File: config.mk
export PLATFORM = ihp-sg13g2
export DESIGN_NAME = mem_write_arbiter
export DESIGN_NICKNAME = d
export VERILOG_FILES = /design/src/rtl/mem_write_arbiter.sv
export SDC_FILE = /design/constraint.sdc
export NUM_CORES = 1
export LEC_CHECK = 0
export ABC_AREA = 1
export BUFFER_PORTS_ARGS = -buffer_cell sg13g2_buf_2
export CAP_MARGIN = 10
export CORE_MARGIN = 20
export CORE_UTILIZATION = 34
export CTS_BUF_LIST = sg13g2_buf_2 sg13g2_buf_4 sg13g2_buf_8
export CTS_CLUSTER_DIAMETER = 100
export DETAILED_ROUTE_END_ITERATION = 6
export PLACE_DENSITY = 0.68
export SLEW_MARGIN = 20
export SYNTH_ARGS = -nofsm -noshare
export SYNTH_HDL_FRONTEND = slang
export SYNTH_SLANG_ARGS = --single-unit
File: constraint.sdc
create_clock -name clk -period 3.05 [get_ports clk]
set_input_delay 0 -clock clk [delete_from_list [all_inputs] [get_ports clk]]
set_output_delay 0 -clock clk [all_outputs]
set_load 0.01 [all_outputs]
File: src/rtl/mem_write_arbiter.sv
// Memory write-port arbiter: CPU stores pass straight through, a block-fill engine
// uses free slots and, after STARVE_LIMIT consecutive CPU wins, steals one slot.
module mem_write_arbiter #(
  parameter int unsigned STARVE_LIMIT = 4
) (
  input  logic        clk,
  input  logic        rst,
  input  logic        cpu_wen,
  input  logic [15:0] cpu_waddr,
  input  logic [15:0] cpu_wdata,
  output logic        cpu_stall,
  input  logic        fill_start,
  input  logic [15:0] fill_base,
  input  logic [15:0] fill_count,
  input  logic [15:0] fill_value,
  output logic        fill_busy,
  output logic        fill_done,
  output logic        mem_wen,
  output logic [15:0] mem_waddr,
  output logic [15:0] mem_wdata
);

  localparam int unsigned CntW = (STARVE_LIMIT < 2) ? 1 : $clog2(STARVE_LIMIT + 1);
  localparam logic [CntW-1:0] Limit = CntW'(STARVE_LIMIT);
  localparam bit HasLimit = (STARVE_LIMIT != 0);

  typedef enum logic [1:0] {StIdle, StFill, StDone} state_t;

  state_t          r_state;
  logic [15:0]     r_addr;
  logic [15:0]     r_remaining;
  logic [15:0]     r_value;
  logic [CntW-1:0] r_starve_cnt;

  logic w_in_fill;
  logic w_starved;
  logic w_fill_grant;

  always_comb begin
    w_in_fill    = (r_state == StFill);
    w_starved    = HasLimit && (r_starve_cnt >= Limit);
    w_fill_grant = w_in_fill && (!cpu_wen || w_starved);
  end

  // Outputs are forced low while rst is asserted, independent of the cpu_* inputs.
  always_comb begin
    mem_wen   = 1'b0;
    mem_waddr = 16'h0000;
    mem_wdata = 16'h0000;
    cpu_stall = 1'b0;
    fill_busy = 1'b0;
    fill_done = 1'b0;
    if (!rst) begin
      if (w_fill_grant) begin
        mem_wen   = 1'b1;
        mem_waddr = r_addr;
        mem_wdata = r_value;
      end else if (cpu_wen) begin
        mem_wen   = 1'b1;
        mem_waddr = cpu_waddr;
        mem_wdata = cpu_wdata;
      end
      cpu_stall = w_fill_grant && cpu_wen;
      fill_busy = w_in_fill;
      fill_done = (r_state == StDone);
    end
  end

  always_ff @(posedge clk or posedge rst) begin
    if (rst) begin
      r_state      <= StIdle;
      r_addr       <= 16'h0000;
      r_remaining  <= 16'h0000;
      r_value      <= 16'h0000;
      r_starve_cnt <= '0;
    end else begin
      unique case (r_state)
        StIdle: begin
          r_starve_cnt <= '0;
          if (fill_start) begin
            r_addr      <= fill_base;
            r_remaining <= fill_count;
            r_value     <= fill_value;
            r_state     <= (fill_count == 16'h0000) ? StDone : StFill;
          end
        end
        StFill: begin
          if (w_fill_grant) begin
            r_addr       <= r_addr + 16'h0001;
            r_remaining  <= r_remaining - 16'h0001;
            r_starve_cnt <= '0;
            if (r_remaining == 16'h0001) begin
              r_state <= StDone;
            end
          end else if (HasLimit) begin
            r_starve_cnt <= r_starve_cnt + CntW'(1);
          end
        end
        StDone: begin
          r_starve_cnt <= '0;
          r_state      <= StIdle;
        end
        default: begin
          r_starve_cnt <= '0;
          r_state      <= StIdle;
        end
      endcase
    end
  end

endmodule

==> Word-level counts from Yosys, hierarchy flattened <==
Index checks and enable logic that the tools add are counted.
{ "totals": {"ff_bits": 53, "latch_bits": 0, "ramBits": 0, "romBits": 0, "input_bits": 84, "out_inout_bits": 36, "mem_count": 0} }
{ "classes": {"addsub": 3, "multipliers": 0, "div_mod_pow": 0, "n_lt_le_gt_ge": 1, "eq_ne": 6, "n_shift": 0, "n_mux": 25, "bitwise_logic": 0, "reduce_logical": 10} }
{ "op_table": {"columns": ["op", "count"], "rows": [
  ["16-bit two-way mux", 10],
  ["16-bit one-hot mux with 2 select lines", 2],
  ["16-bit by 1-bit adder with 16-bit output, second input constant", 1],
  ["16-bit by 1-bit equality test with 1-bit output, second input constant", 1],
  ["16-bit zero test", 1],
  ["16-bit by 1-bit subtractor with 16-bit output, second input constant", 1],
  ["2-bit two-way mux", 4],
  ["1-bit two-way mux", 6],
  ["3-bit two-way mux", 2],
  ["3-bit AND reduction", 2],
  ["2-bit by 1-bit != test with 1-bit output, second input constant", 2],
  ["2-bit one-hot mux with 2 select lines", 1],
  ["3-bit by 1-bit adder with 3-bit output, second input constant", 1],
  ["3-bit >= comparator, second input constant", 1],
  ["2-bit by 1-bit equality test with 1-bit output, second input constant", 1],
  ["2-bit equality test, second input constant", 1],
  ["1-bit logical AND", 2],
  ["2-bit zero test", 1],
  ["2-bit != test, second input constant", 1],
  ["2-bit AND reduction", 1],
  ["2-bit nonzero test", 1],
  ["1-bit zero test", 1],
  ["1-bit logical OR", 1]
]} }

==> Logic depth before layout (Yosys ltp) <==
Gate-level depths: netlist (run 1).
{ "depth": {"word_depth": 5, "depth_mapped": 13, "mapped_depth_nobuf": 13} }

==> Worst setup path before layout (run 1) <==
OpenSTA, ideal clock, no wires.
{ "synth_timing": {"path_kind": "reg-to-reg", "from": "reg r_addr[0]", "to": "reg r_addr[14]", "setup_time_ns": 0.127, "t_arrival_ns": 1.312, "slack_ns": 1.611, "stages_incl_launch_ff": 10, "n_path_buf": 0, "path_cell_list": "dfrbpq_1 > nand2_2 > nor3_2 > nand4_1 > nor3_2 > nand4_1 > nor3_2 > xor2_1 > nor2_1 > o21ai_1"} }
{ "synth_between": {"elab_chain_len": 3} }
{ "synth_lines": {"columns": ["item", "line_no", "rtl"], "rows": [
  ["start: declaration", "30", "logic [15:0] r_addr;"],
  ["start signal: assignment", "81", "r_addr <= fill_base;"],
  ["start signal: assignment", "89", "r_addr <= r_addr + 16'h0001;"],
  ["16-bit by 1-bit adder with 16-bit output", "89", null],
  ["16-bit two-way mux", "88", "if (w_fill_grant) begin"],
  ["16-bit one-hot mux with 2 select lines", "77", "unique case (r_state)"]
]} }
Every way passes these cells. The select of a mux whose other input is x is not followed.
A chain may end at the register's enable or synchronous reset.

==> Final worst setup path (run 1) <==
{ "layout_timing": {"from": "reg r_state[0]", "to": "reg r_remaining[5]"} }
{ "layout_between": {"elab_chain_len": 4, "elab_cells_between_ends": 8, "cone_classes": "eq/ne: 3; mux: 1; reduce/logical: 4"} }
{ "layout_lines": {"columns": ["item", "line_no", "rtl"], "rows": [
  ["start: declaration", "29", "state_t r_state;"],
  ["start signal: assignment", "71", "r_state <= StIdle;"],
  ["start signal: assignment", "84", "r_state <= (fill_count == 16'h0000) ? StDone : StFill;"],
  ["start signal: assignment", "93", "r_state <= StDone;"],
  ["2-bit by 1-bit equality test with 1-bit output", "40, 77", null],
  ["1-bit logical AND", "42", "w_fill_grant = w_in_fill && (!cpu_wen || w_starved);"],
  ["2-bit by 1-bit != test with 1-bit output (no line)", null, null],
  ["3-bit AND reduction (no line)", null, null],
  ["end signal: assignment", "82", "r_remaining <= fill_count;"],
  ["end signal: assignment", "90", "r_remaining <= r_remaining - 16'h0001;"],
  ["end: declaration", "31", "logic [15:0] r_remaining;"]
]} }
Several ways; a longest one is shown, not always the timed one.

==> results_dict.tcl, run 1 <==
set metrics [dict create \
    ir_worst_vdd_mv 6.43 \
    cts.htree.levels 3 \
    insertedDiodeCount 0 \
    ys_seq_area_share_pct 43.7 \
    r2r_slack_ns 1.24 \
    drt_iter0_markers 122 \
    yosysTopAreaCellShare_pct 43.7 \
    grt_pass1_wl_mm 22.9 \
    tns_ns 0 \
    cts_root_buffer "buf_4" \
    setup_viol 0 \
    io_pins 120 \
    drc 0 \
    worst_slack_ns 1.24 \
    relSlewSlack_pct 87.0 \
    placed_area_sq_um 7080 \
    worstRegToRegCells 13 \
    post_drt_wl_per_cell_um 24.8 \
    yosys_warnings 1 \
    vias_per_cell 5.72 \
    grt_antenna_before_repair 0 \
    hp-class "in2reg" \
    cts.reportedPaths.clkPinSlew_ns 0.05 \
    nNetsFinal 696 \
    areaGrowthSynthToFinish_pct 31.7 \
    required_ns 3.16 \
    end_kind "flop" \
    p_per_area_nw_per_um2 369 \
    postCtsSetupRepairBufs 0 \
    fin_area_sq_um 7820 \
    crit_start "r_state[0]$_DFFE_PP0P_" \
    r2r-end "r_remaining[5]$_DFFE_PP0P_" \
    post-route-util_pct 46.2 \
    dp.final_hpwl_mm 12.4 \
    r2r_start "r_state[0]$_DFFE_PP0P_" \
    grt_max_degree 9 \
    drv_fanout 0 \
    drv_cap 0 \
    grt_pass1_vias 3655 \
    cp-endpoint "r_remaining[5]$_DFFE_PP0P_" \
    core_area_sq_um 16900 \
    grt_usage_pct 6.79 \
    skew_ns 0.00459 \
    initial_core_util_pct 35.1 \
    drt_pass1_iterations 4 \
    port_buffers 119 \
    fp.dieH_um 172 \
    cp.arrival_ns 1.92 \
    wl_metal4_um 408 \
    dr_wl_metal3_mm 7.23 \
    rsz0062_at_grt "false" \
    insertion_delay_ns 0.24 \
    post-synth-top-area-cell "dfrbpq_1" \
    clock_sinks 53 \
    ys_types 26 \
    fin_crit_ns 1.81 \
    cellLeakagePower_nw 614 \
    finalCritPeriodShare_pct 59.5 \
    critical_path.startpoint_type "flop" \
    status "completed" \
    drv_slew 0 \
    finalHoldViolations 0 \
    vias 3504 \
    wl_mm 15.2 \
    metal2Wirelength_mm 7.56 \
    detail-route-antenna-nets 0 \
    num_rows 34 \
    grt-ovfl-total 0 \
    critPathKind "reg2reg" \
    layout-drive-gt1-share_pct 21.7 \
    synthesis.area_sq_um 5930 \
    syn_inst 428 \
    taps 0 \
    globalplace.congestion 0.499 \
    total_power_mw 2.88 \
    fmax_mhz 552 \
    syn_avg_cell_area_sq_um 13.9 \
    synth_area_leaders "dfrbpq_1 (44%), a21oi_1 (10%), o21ai_1 (8.3%), nand2_1 (5.9%), mux2_1 (4.9%)" \
    cts_buffers 9 \
    clock_path_buffers 2 \
    cts-hold-fix-buffers 36 \
    synth-seq-cells 53 \
    cts.repair.resized 0 \
    cts_tree "done" \
    dieArea_sq_um 29600 \
    place_worst_setup_slack_ns 1.24 \
    die_x_um 172 \
    syn-num-nets 512 \
    critical_path.max_fanout 8 \
    tightest_slew_ns 0.325 \
]
[critical path, cell delays in order (launching register included)]
cell and delay [ns]:
dfrbpq_1 0.20, inv_1 0.04, nor2_1 0.17, inv_1 0.09
nor2_2 0.12, inv_1 0.14, nand2_1 0.07, buf_1 0.18
buf_1 0.19, buf_1 0.17, o21ai_1 0.09, a21oi_1 0.12
o21ai_1 0.07, o21ai_1 0.04
[layout make-up]
type / instances / area [sq um]
repair buffers: 201 / 2000
multi-input cells: 299 / 2810
clock buffers: 9 / 131
clock inverters: 3 / 16.3
flip-flops and latches: 53 / 2600
inverters: 48 / 261
fillers: 1024 / 9090
[layer usage]
| layer | share of wire [%] | GRT usage [%] | vias to the layer above |
|---|---|---|---|
| Metal1 | - | - | 1857 |
| Metal2 | 50 | 16.3 | 1578 |
| Metal3 | 48 | 11.4 | 69 |
| Metal4 | 2.7 | 0 | 0 |
| Metal5 | 0 | 0 | - |
[cells in the mapped netlist]
cell type	instances
a21o_1	4
a21oi_1	66
a221oi_1	1
a22oi_1	5
and2_1	1
and4_1	1
buf_1	23
buf_4	2
buf_8	3
dfrbpq_1	53
inv_1	48
mux2_1	16
nand2_1	48
nand2_2	1
nand2b_1	8
nand3_1	15
nand3b_1	2
nand4_1	3
nor2_1	37
nor2_2	1
nor3_1	22
nor3_2	3
nor4_1	7
o21ai_1	54
xnor2_1	3
xor2_1	1
[registers in the layout, indices dropped and copies added, names as in the netlist]
register / count
r_starve_cnt: 3
r_addr: 16
r_value: 16
r_state: 2
r_remaining: 16
[cell families after synthesis]
logic type | share of synthesized area, %
xor+xnor | 0.978
mux | 4.89
buf+inv | 8.90
flops | 43.7
simple gates | 21.1
compound gates | 20.4
[how the worst min path moves through the flow]
stage,startpoint,end,slack (ns),cells after the start
floorplan,fill_base[1],r_addr[1]$_DFFE_PP0P_,0.11,2
global placement,fill_base[5],r_addr[5]$_DFFE_PP0P_,0.19,3
detailed placement,fill_base[0],r_addr[0]$_DFFE_PP0P_,0.19,3
CTS,fill_count[13],r_remaining[13]$_DFFE_PP0P_,0.01,3
global route,fill_count[13],r_remaining[13]$_DFFE_PP0P_,0.004,3
finish,fill_count[13],r_remaining[13]$_DFFE_PP0P_,0.02,3
[through the flow]
stage | hold slack (ns) | instances
2_1_floorplan | 0.106 | 428
3_3_place_gp | 0.190 | 565
3_5_place_dp | 0.193 | 565
5_1_grt | 0.00441 | 613
6_report | 0.0179 | 613
4_1_cts | 0.0113 | 613
[where the power goes]
part | total [mW] | internal, mW | switching, mW
registers | 1.56 | 1.41 | 0.148
logic | 1.07 | 0.447 | 0.620
clock network | 0.260 | 0.112 | 0.148
total | 2.88 | 1.97 | 0.916
[cells in the final DEF (no fill, tap or decap), drive strengths merged]
cell type	count
nor3	25
and4	1
a21oi	66
mux2	16
nand2	49
nor2	38
inv	51
nand3b	2
nand2b	8
a221oi	1
nand4	3
buf	174
dlygate4sd3	36
xnor2	3
xor2	1
nor4	7
a22oi	5
and2	1
o21ai	54
a21o	4
dfrbpq	53
nand3	15
Note: power is estimated with default switching activity, not from simulation.
==> inputs of run 2 (changes only) <==
- ABC_AREA: 1 -> 0
- PLACE_DENSITY: 0.68 -> 0.69
- clock period: 3.05 -> 1.66 ns (I/O delays scaled with it)
==> run 2 against run 1 <==
  * Core utilization decreased by 2.1 points
  * Non-clock buffer count fell by 1
  * Sequential power grew 37%
  * Final cell count grew 0.98%
  * Flip-flop and latch count stayed put
  * Via count is 8.3% higher
  * Register-to-register slack got worse by 0.96 ns
  * Clock skew increased by 0.0011 ns
==> results_dict.tcl, run 2 <==
set metrics [dict create \
    clock_sinks 53 \
    placed_area_sq_um 7530 \
    critical_path.startpoint_type "flop" \
    cp_top_family "simple AND/OR/NAND/NOR gates" \
    taps 0 \
    path_buf_inv 3 \
    cpMaxStageDelayCell "dfrbpq_1" \
    clock_path_buffers 2 \
    cellLeakagePower_nw 678 \
    final_common_cell "buf_2" \
    rsz0062_at_grt "false" \
    synthMostInstantiatedCell "dfrbpq_1" \
    grt_antenna_before_repair 0 \
    mostFrequentLayoutCells "buf_2 (123), buf_1 (53), dfrbpq_1 (53)" \
    wl_mm 16.6 \
    ys_types 33 \
    fin_crit_ns 1.51 \
    critPathMostFrequentCell "buf_1" \
    required_ns 1.66 \
    place_worst_setup_slack_ns 0.273 \
    post-synth-top-area-cell "dfrbpq_1" \
    drv_cap 0 \
    dieArea_sq_um 31900 \
    fin_area_sq_um 8080 \
    io_pins 120 \
    synth_common_cells "dfrbpq_1 (53), nand2_1 (46), a21oi_1 (45)" \
    ys.flop_type "dfrbpq_1" \
    critical_path.max_fanout 8 \
    r2r_slack_ns 0.28 \
    synthesis.area_sq_um 6540 \
    relSlewSlack_pct 84.5 \
    skew_ns 0.00567 \
    tns_ns 0 \
    num-fill-cells 1142 \
    grt_pass1_vias 3717 \
    globalplace.congestion 0.514 \
    num_rows 35 \
    worst_slack_ns 0.150 \
    finalHoldViolations 0 \
    initial_core_util_pct 35.8 \
    cts.htree.levels 3 \
    finalCritPeriodShare_pct 91.0 \
    drt_pass1_iterations 4 \
    vias_per_cell 6.13 \
    cts.reportedPaths.clkPinSlew_ns 0.05 \
    insertedDiodeCount 0 \
    end_kind "primary output" \
    drt_iter0_markers 236 \
    fmax_mhz 662 \
    cts_tree "done" \
    ys_seq_area_share_pct 39.7 \
    critPathKind "reg2out" \
    cts_buffers 9 \
    synth-seq-cells 53 \
    yosysTopAreaCellShare_pct 39.7 \
    syn-num-nets 536 \
    syn_inst 452 \
    fp.dieH_um 179 \
    status "completed" \
    placed_cells_incl_taps 583 \
    drv_slew 0 \
    ir_worst_vdd_mv 5.68 \
    largestRegisters "r_addr (16), r_remaining (16), r_value (16)" \
    nNetsFinal 702 \
    holdWs_ns 0.0154 \
    dp.final_hpwl_mm 13.6 \
    syn_avg_cell_area_sq_um 14.5 \
    grt_usage_pct 6.69 \
    grt_max_degree 9 \
    yosys_warnings 1 \
    detail-route-antenna-nets 0 \
    areaGrowthSynthToFinish_pct 23.5 \
    grt_pass1_wl_mm 24.5 \
    core_area_sq_um 18300 \
    cp_cell_sequence "nor2b_2 -> and2_1 -> buf_1 -> buf_1 -> nand2_1 -> a21oi_1 -> buf_2" \
    cp.arrival_ns 1.51 \
    post-route-util_pct 44.2 \
    vias 3795 \
    fin_cells 619 \
    setup_viol 0 \
    insertion_delay_ns 0.23 \
    hp-class "in2reg" \
    port_buffers 119 \
    post_drt_wl_per_cell_um 26.8 \
    grt-ovfl-total 0 \
    total_power_mw 3.30 \
    cts_root_buffer "buf_4" \
    drv_fanout 0 \
    drc 0 \
    tightest_slew_ns 0.390 \
    synth_area_leaders "dfrbpq_1 (40%), a21oi_1 (6.2%), nand3_1 (5.7%), o21ai_1 (5.5%), nand2_1 (5.1%)" \
    p_per_area_nw_per_um2 408 \
    layout-drive-gt1-share_pct 22.9 \
    die_x_um 179 \
    slowest_delay_ns 0.26 \
]
## run 2: cell types whose count changed in the layout (fill, tap and decap cells not counted), moves of 8 or more
cell and change:
a21oi_1 -21, dlygate4sd3_1 -12, inv_1 -25, nor4_1 +12, nand3_1 +26, a22oi_1 +8, o21ai_1 -14, nor2_1 -14
## run 2: cell type report
cell class                      count  area (sq um)  share of cell area, %
Multi-Input combinational cell    331          3310                   41.0
Sequential cell                    53          2600                   32.2
Timing Repair Buffer              200          1890                   23.4
Clock buffer                        9           131                   1.62
Inverter                           23           125                   1.55
Clock inverter                      3          16.3                  0.202
## run 2: where the power goes
part	switching, mW	total [mW]	internal (mW)
sequential	0.154	2.14	1.98
combinational	0.387	0.682	0.295
clock	0.269	0.475	0.206
## run 2: path summary, 6_finish.rpt
kind,startpoint,endpoint,cells past startpoint
max in group asynchronous,rst,r_remaining[0]$_DFFE_PP0P_,4
min,fill_count[4],r_remaining[4]$_DFFE_PP0P_,3
min in group asynchronous,rst,r_addr[5]$_DFFE_PP0P_,2
min reg2reg,r_starve_cnt[0]$_DFF_PP0_,r_starve_cnt[0]$_DFF_PP0_,1
max,r_state[0]$_DFFE_PP0P_,mem_wdata[8],7
max reg2reg,r_addr[1]$_DFFE_PP0P_,r_addr[9]$_DFFE_PP0P_,5
## run 2: per-layer routing
layer / GRT usage, % / routed length, um / vias up
Metal3: 10.7 / 7590 / 75
Metal5: 0 / 71 / -
Metal2: 16.7 / 8550 / 1729
Metal4: 0 / 383 / 4
Metal1: - / - / 1987
## run 2: kinds of logic after synthesis
group                     count (synthesis)  share of synthesized area (%)
buffers and inverters                    68                           9.74
muxes                                    18                           4.99
xor gates and xnor gates                  1                          0.222
and+or+nand+nor                         200                           28.5
AOI/OAI and AO/OA                       112                           16.8
DFF                                      53                           39.7
## run 2: worst min-delay path: stages
cell,delay (ns)
buf_2,0.07
a22oi_1,0.08
o21ai_1,0.06
## run 2: repair_timing
item	CTS	global route
hold buffers	24	0
resized for setup	1	2
setup buffers	0	0
endpoints found under the setup margin	3	26
endpoints found under the hold margin	24	0
==> inputs of run 3 (changes only) <==
- ABC_AREA: 0 -> 1
- CORE_MARGIN: 20 -> default
- PLACE_DENSITY: 0.69 -> 0.7
==> run 3 against run 2 <==
  * Clock skew about the same
  * Hold slack better by 0.0064 ns
  * Largest cell class unchanged
  * Highest routed layer is now Metal4
  * Critical endpoint is now r_remaining[12]$_DFFE_PP0P_
  * Final cell count up 0.32%
==> results_dict.tcl, run 3 (synthesis results as in run 1) <==
set metrics [dict create \
    slowest_delay_ns 0.20 \
    end_kind "flop" \
    num_rows 34 \
    grt-ovfl-total 0 \
    fin_crit_ns 1.47 \
    vias_per_cell 5.66 \
    path_buf_inv 2 \
    tightest_slew_ns 0.324 \
    p_seq_share_pct 53.7 \
    grt_max_degree 9 \
    relSlewSlack_pct 87.1 \
    die_x_um 167 \
    required_ns 1.76 \
    setup_viol 0 \
    detail-route-antenna-nets 0 \
    swShare_pct 31.8 \
    pwr-share-clk_pct 8.9 \
    place_worst_setup_slack_ns 0.188 \
    cts_root_buffer "buf_4" \
    p_comb_share_pct 37.4 \
    nNetsFinal 704 \
    grt_usage_pct 7.14 \
    globalplace.congestion 0.577 \
    metal2Wirelength_mm 8.02 \
    layout-drive-gt1-share_pct 21.7 \
    drv_cap 0 \
    drv_slew 0 \
    clock_sinks 53 \
    critPathKind "reg2reg" \
    grt_pass1_vias 3540 \
    skew_ns 0.00561 \
    port_buffers 119 \
    insertion_delay_ns 0.23 \
    drv_fanout 0 \
    dieArea_sq_um 27900 \
    cellLeakagePower_nw 612 \
    initial_core_util_pct 35.1 \
    p_per_area_nw_per_um2 674 \
    post_drt_wl_per_cell_um 24.2 \
    cts.htree.levels 3 \
    fp.dieH_um 167 \
    drc 0 \
    dr_wl_metal3_mm 6.62 \
    hp-class "in2reg" \
    status "completed" \
    cp_cell_sequence "nor2_1 -> nand3_1 -> nor2_1 -> nand3_1 -> nor2_2 -> inv_1 -> nor2_1 -> nand2b_1 -> nor2_1 -> inv_1 -> nand3_1 -> nand3_1 -> o21ai_1" \
    rsz0062_at_grt "false" \
    tns_ns 0 \
    io_pins 120 \
    cp.arrival_ns 1.57 \
    finalCritPeriodShare_pct 88.7 \
    core_area_sq_um 16900 \
    worst_slack_ns 0.187 \
    postCtsSetupRepairBufs 0 \
    mostFrequentLayoutCells "buf_2 (119), a21oi_1 (66), o21ai_1 (54), buf_1 (54), dfrbpq_1 (53)" \
    final_common_cell "buf_2" \
    dp.final_hpwl_mm 12.2 \
    finalHoldViolations 0 \
    taps 0 \
    grt_pass1_wl_mm 23.3 \
    largestRegisters "r_addr (16), r_remaining (16), r_value (16)" \
    grt_antenna_before_repair 0 \
    power_switching_mw 1.69 \
    areaGrowthSynthToFinish_pct 32.8 \
    ir_worst_vdd_mv 16.3 \
    cpMaxStageDelayCell "dfrbpq_1" \
    wl_mm 15.0 \
    cts_buffers 9 \
    holdWs_ns 0.0218 \
    insertedDiodeCount 0 \
    drt_pass1_iterations 4 \
    critical_path.startpoint_type "flop" \
    cp_top_family "simple AND/OR/NAND/NOR gates" \
    cts.reportedPaths.clkPinSlew_ns 0.05 \
    vias 3517 \
    fmax_mhz 679 \
    cts_tree "done" \
    p_int_mw 3.62 \
    wl_metal4_um 404 \
    critical_path.max_fanout 4 \
    drt_iter0_markers 223 \
    clock_path_buffers 2 \
]
[run 3: cell types whose count changed in the layout (fill, tap and decap cells not counted), sizes merged, moves of 4 or more]
| cell | delta |
|---|---|
| nor4 | -16 |
| a22oi | -8 |
| or4 | -4 |
| nand3 | -26 |
| and4 | -4 |
| nor2 | +15 |
| inv | +25 |
| and2 | -7 |
| o21ai | +14 |
| a21o | -5 |
| nand4 | -5 |
| dlygate4sd3 | +12 |
| a21oi | +20 |
[run 3: worst paths after layout]
| check | start | endpoint | slack, ns | cells after the start |
|---|---|---|---|---|
| setup / recovery | r_remaining[1]$_DFFE_PP0P_ | r_remaining[12]$_DFFE_PP0P_ | 0.19 | 13 |
| max in group asynchronous | rst | r_remaining[15]$_DFFE_PP0P_ | 0.96 | 4 |
| hold / removal | fill_base[11] | r_addr[11]$_DFFE_PP0P_ | 0.02 | 3 |
| min in group asynchronous | rst | r_value[11]$_DFFE_PP0P_ | 0.16 | 2 |
| setup reg to reg | r_remaining[1]$_DFFE_PP0P_ | r_remaining[12]$_DFFE_PP0P_ | 0.19 | 13 |
| hold reg to reg | r_starve_cnt[0]$_DFF_PP0_ | r_starve_cnt[0]$_DFF_PP0_ | 0.29 | 1 |
[run 3: metal layers]
metal / share of wire [%] / global-route usage, % / vias to the layer above
Metal1: - / - / 1877
Metal5: 0 / 0 / -
Metal3: 44 / 11.1 / 65
Metal4: 2.7 / 0 / 0
Metal2: 53 / 18.3 / 1575
[run 3: what timing repair did]
item,CTS,global route
resized for setup,0,2
endpoints found under the setup margin,0,10
hold buffers,36,0
endpoints found under the hold margin,36,0
[run 3: power groups by stage]
stage	logic (mW)	clock network, mW	registers, mW
after global routing	2.22	0.523	2.91
final	1.99	0.472	2.86
after global placement	1.86	0	2.86
after floorplan	1.43	0	2.80
after CTS	1.97	0.483	2.86
after detailed placement	1.91	0	2.88
[run 3: through the flow]
| stage | total power, mW | cells | cell area (sq um) | utilization [%] |
|---|---|---|---|---|
| CTS | 5.31 | 621 | 7870 | 46.6 |
| detailed placement | 4.79 | 573 | 7140 | 42.2 |
| finish | 5.31 | 621 | 7880 | 46.6 |
| floorplan | 4.23 | 428 | 5930 | - |
| global route | 5.66 | 621 | 7880 | 46.6 |
| global placement | 4.72 | 573 | 7140 | 42.2 |
[run 3: worst reg2reg max path, stage by stage, from the launching register on]
cell and delay [ns]:
dfrbpq_1 0.20, nor2_1 0.10, nand3_1 0.11, nor2_1 0.11, nand3_1 0.13, nor2_2 0.12
inv_1 0.06, nor2_1 0.10, nand2b_1 0.11, nor2_1 0.07, inv_1 0.05, nand3_1 0.04
nand3_1 0.07, o21ai_1 0.05
[run 3: cell type report]
| type | instances | area, sq um |
|---|---|---|
| timing repair buffer | 209 | 2060 |
| clock inverter | 3 | 16.3 |
| fill | 1015 | 9020 |
| clock buffer | 9 | 131 |
| inverter | 48 | 261 |
| sequential | 53 | 2600 |
| multi-input combinational | 299 | 2820 |
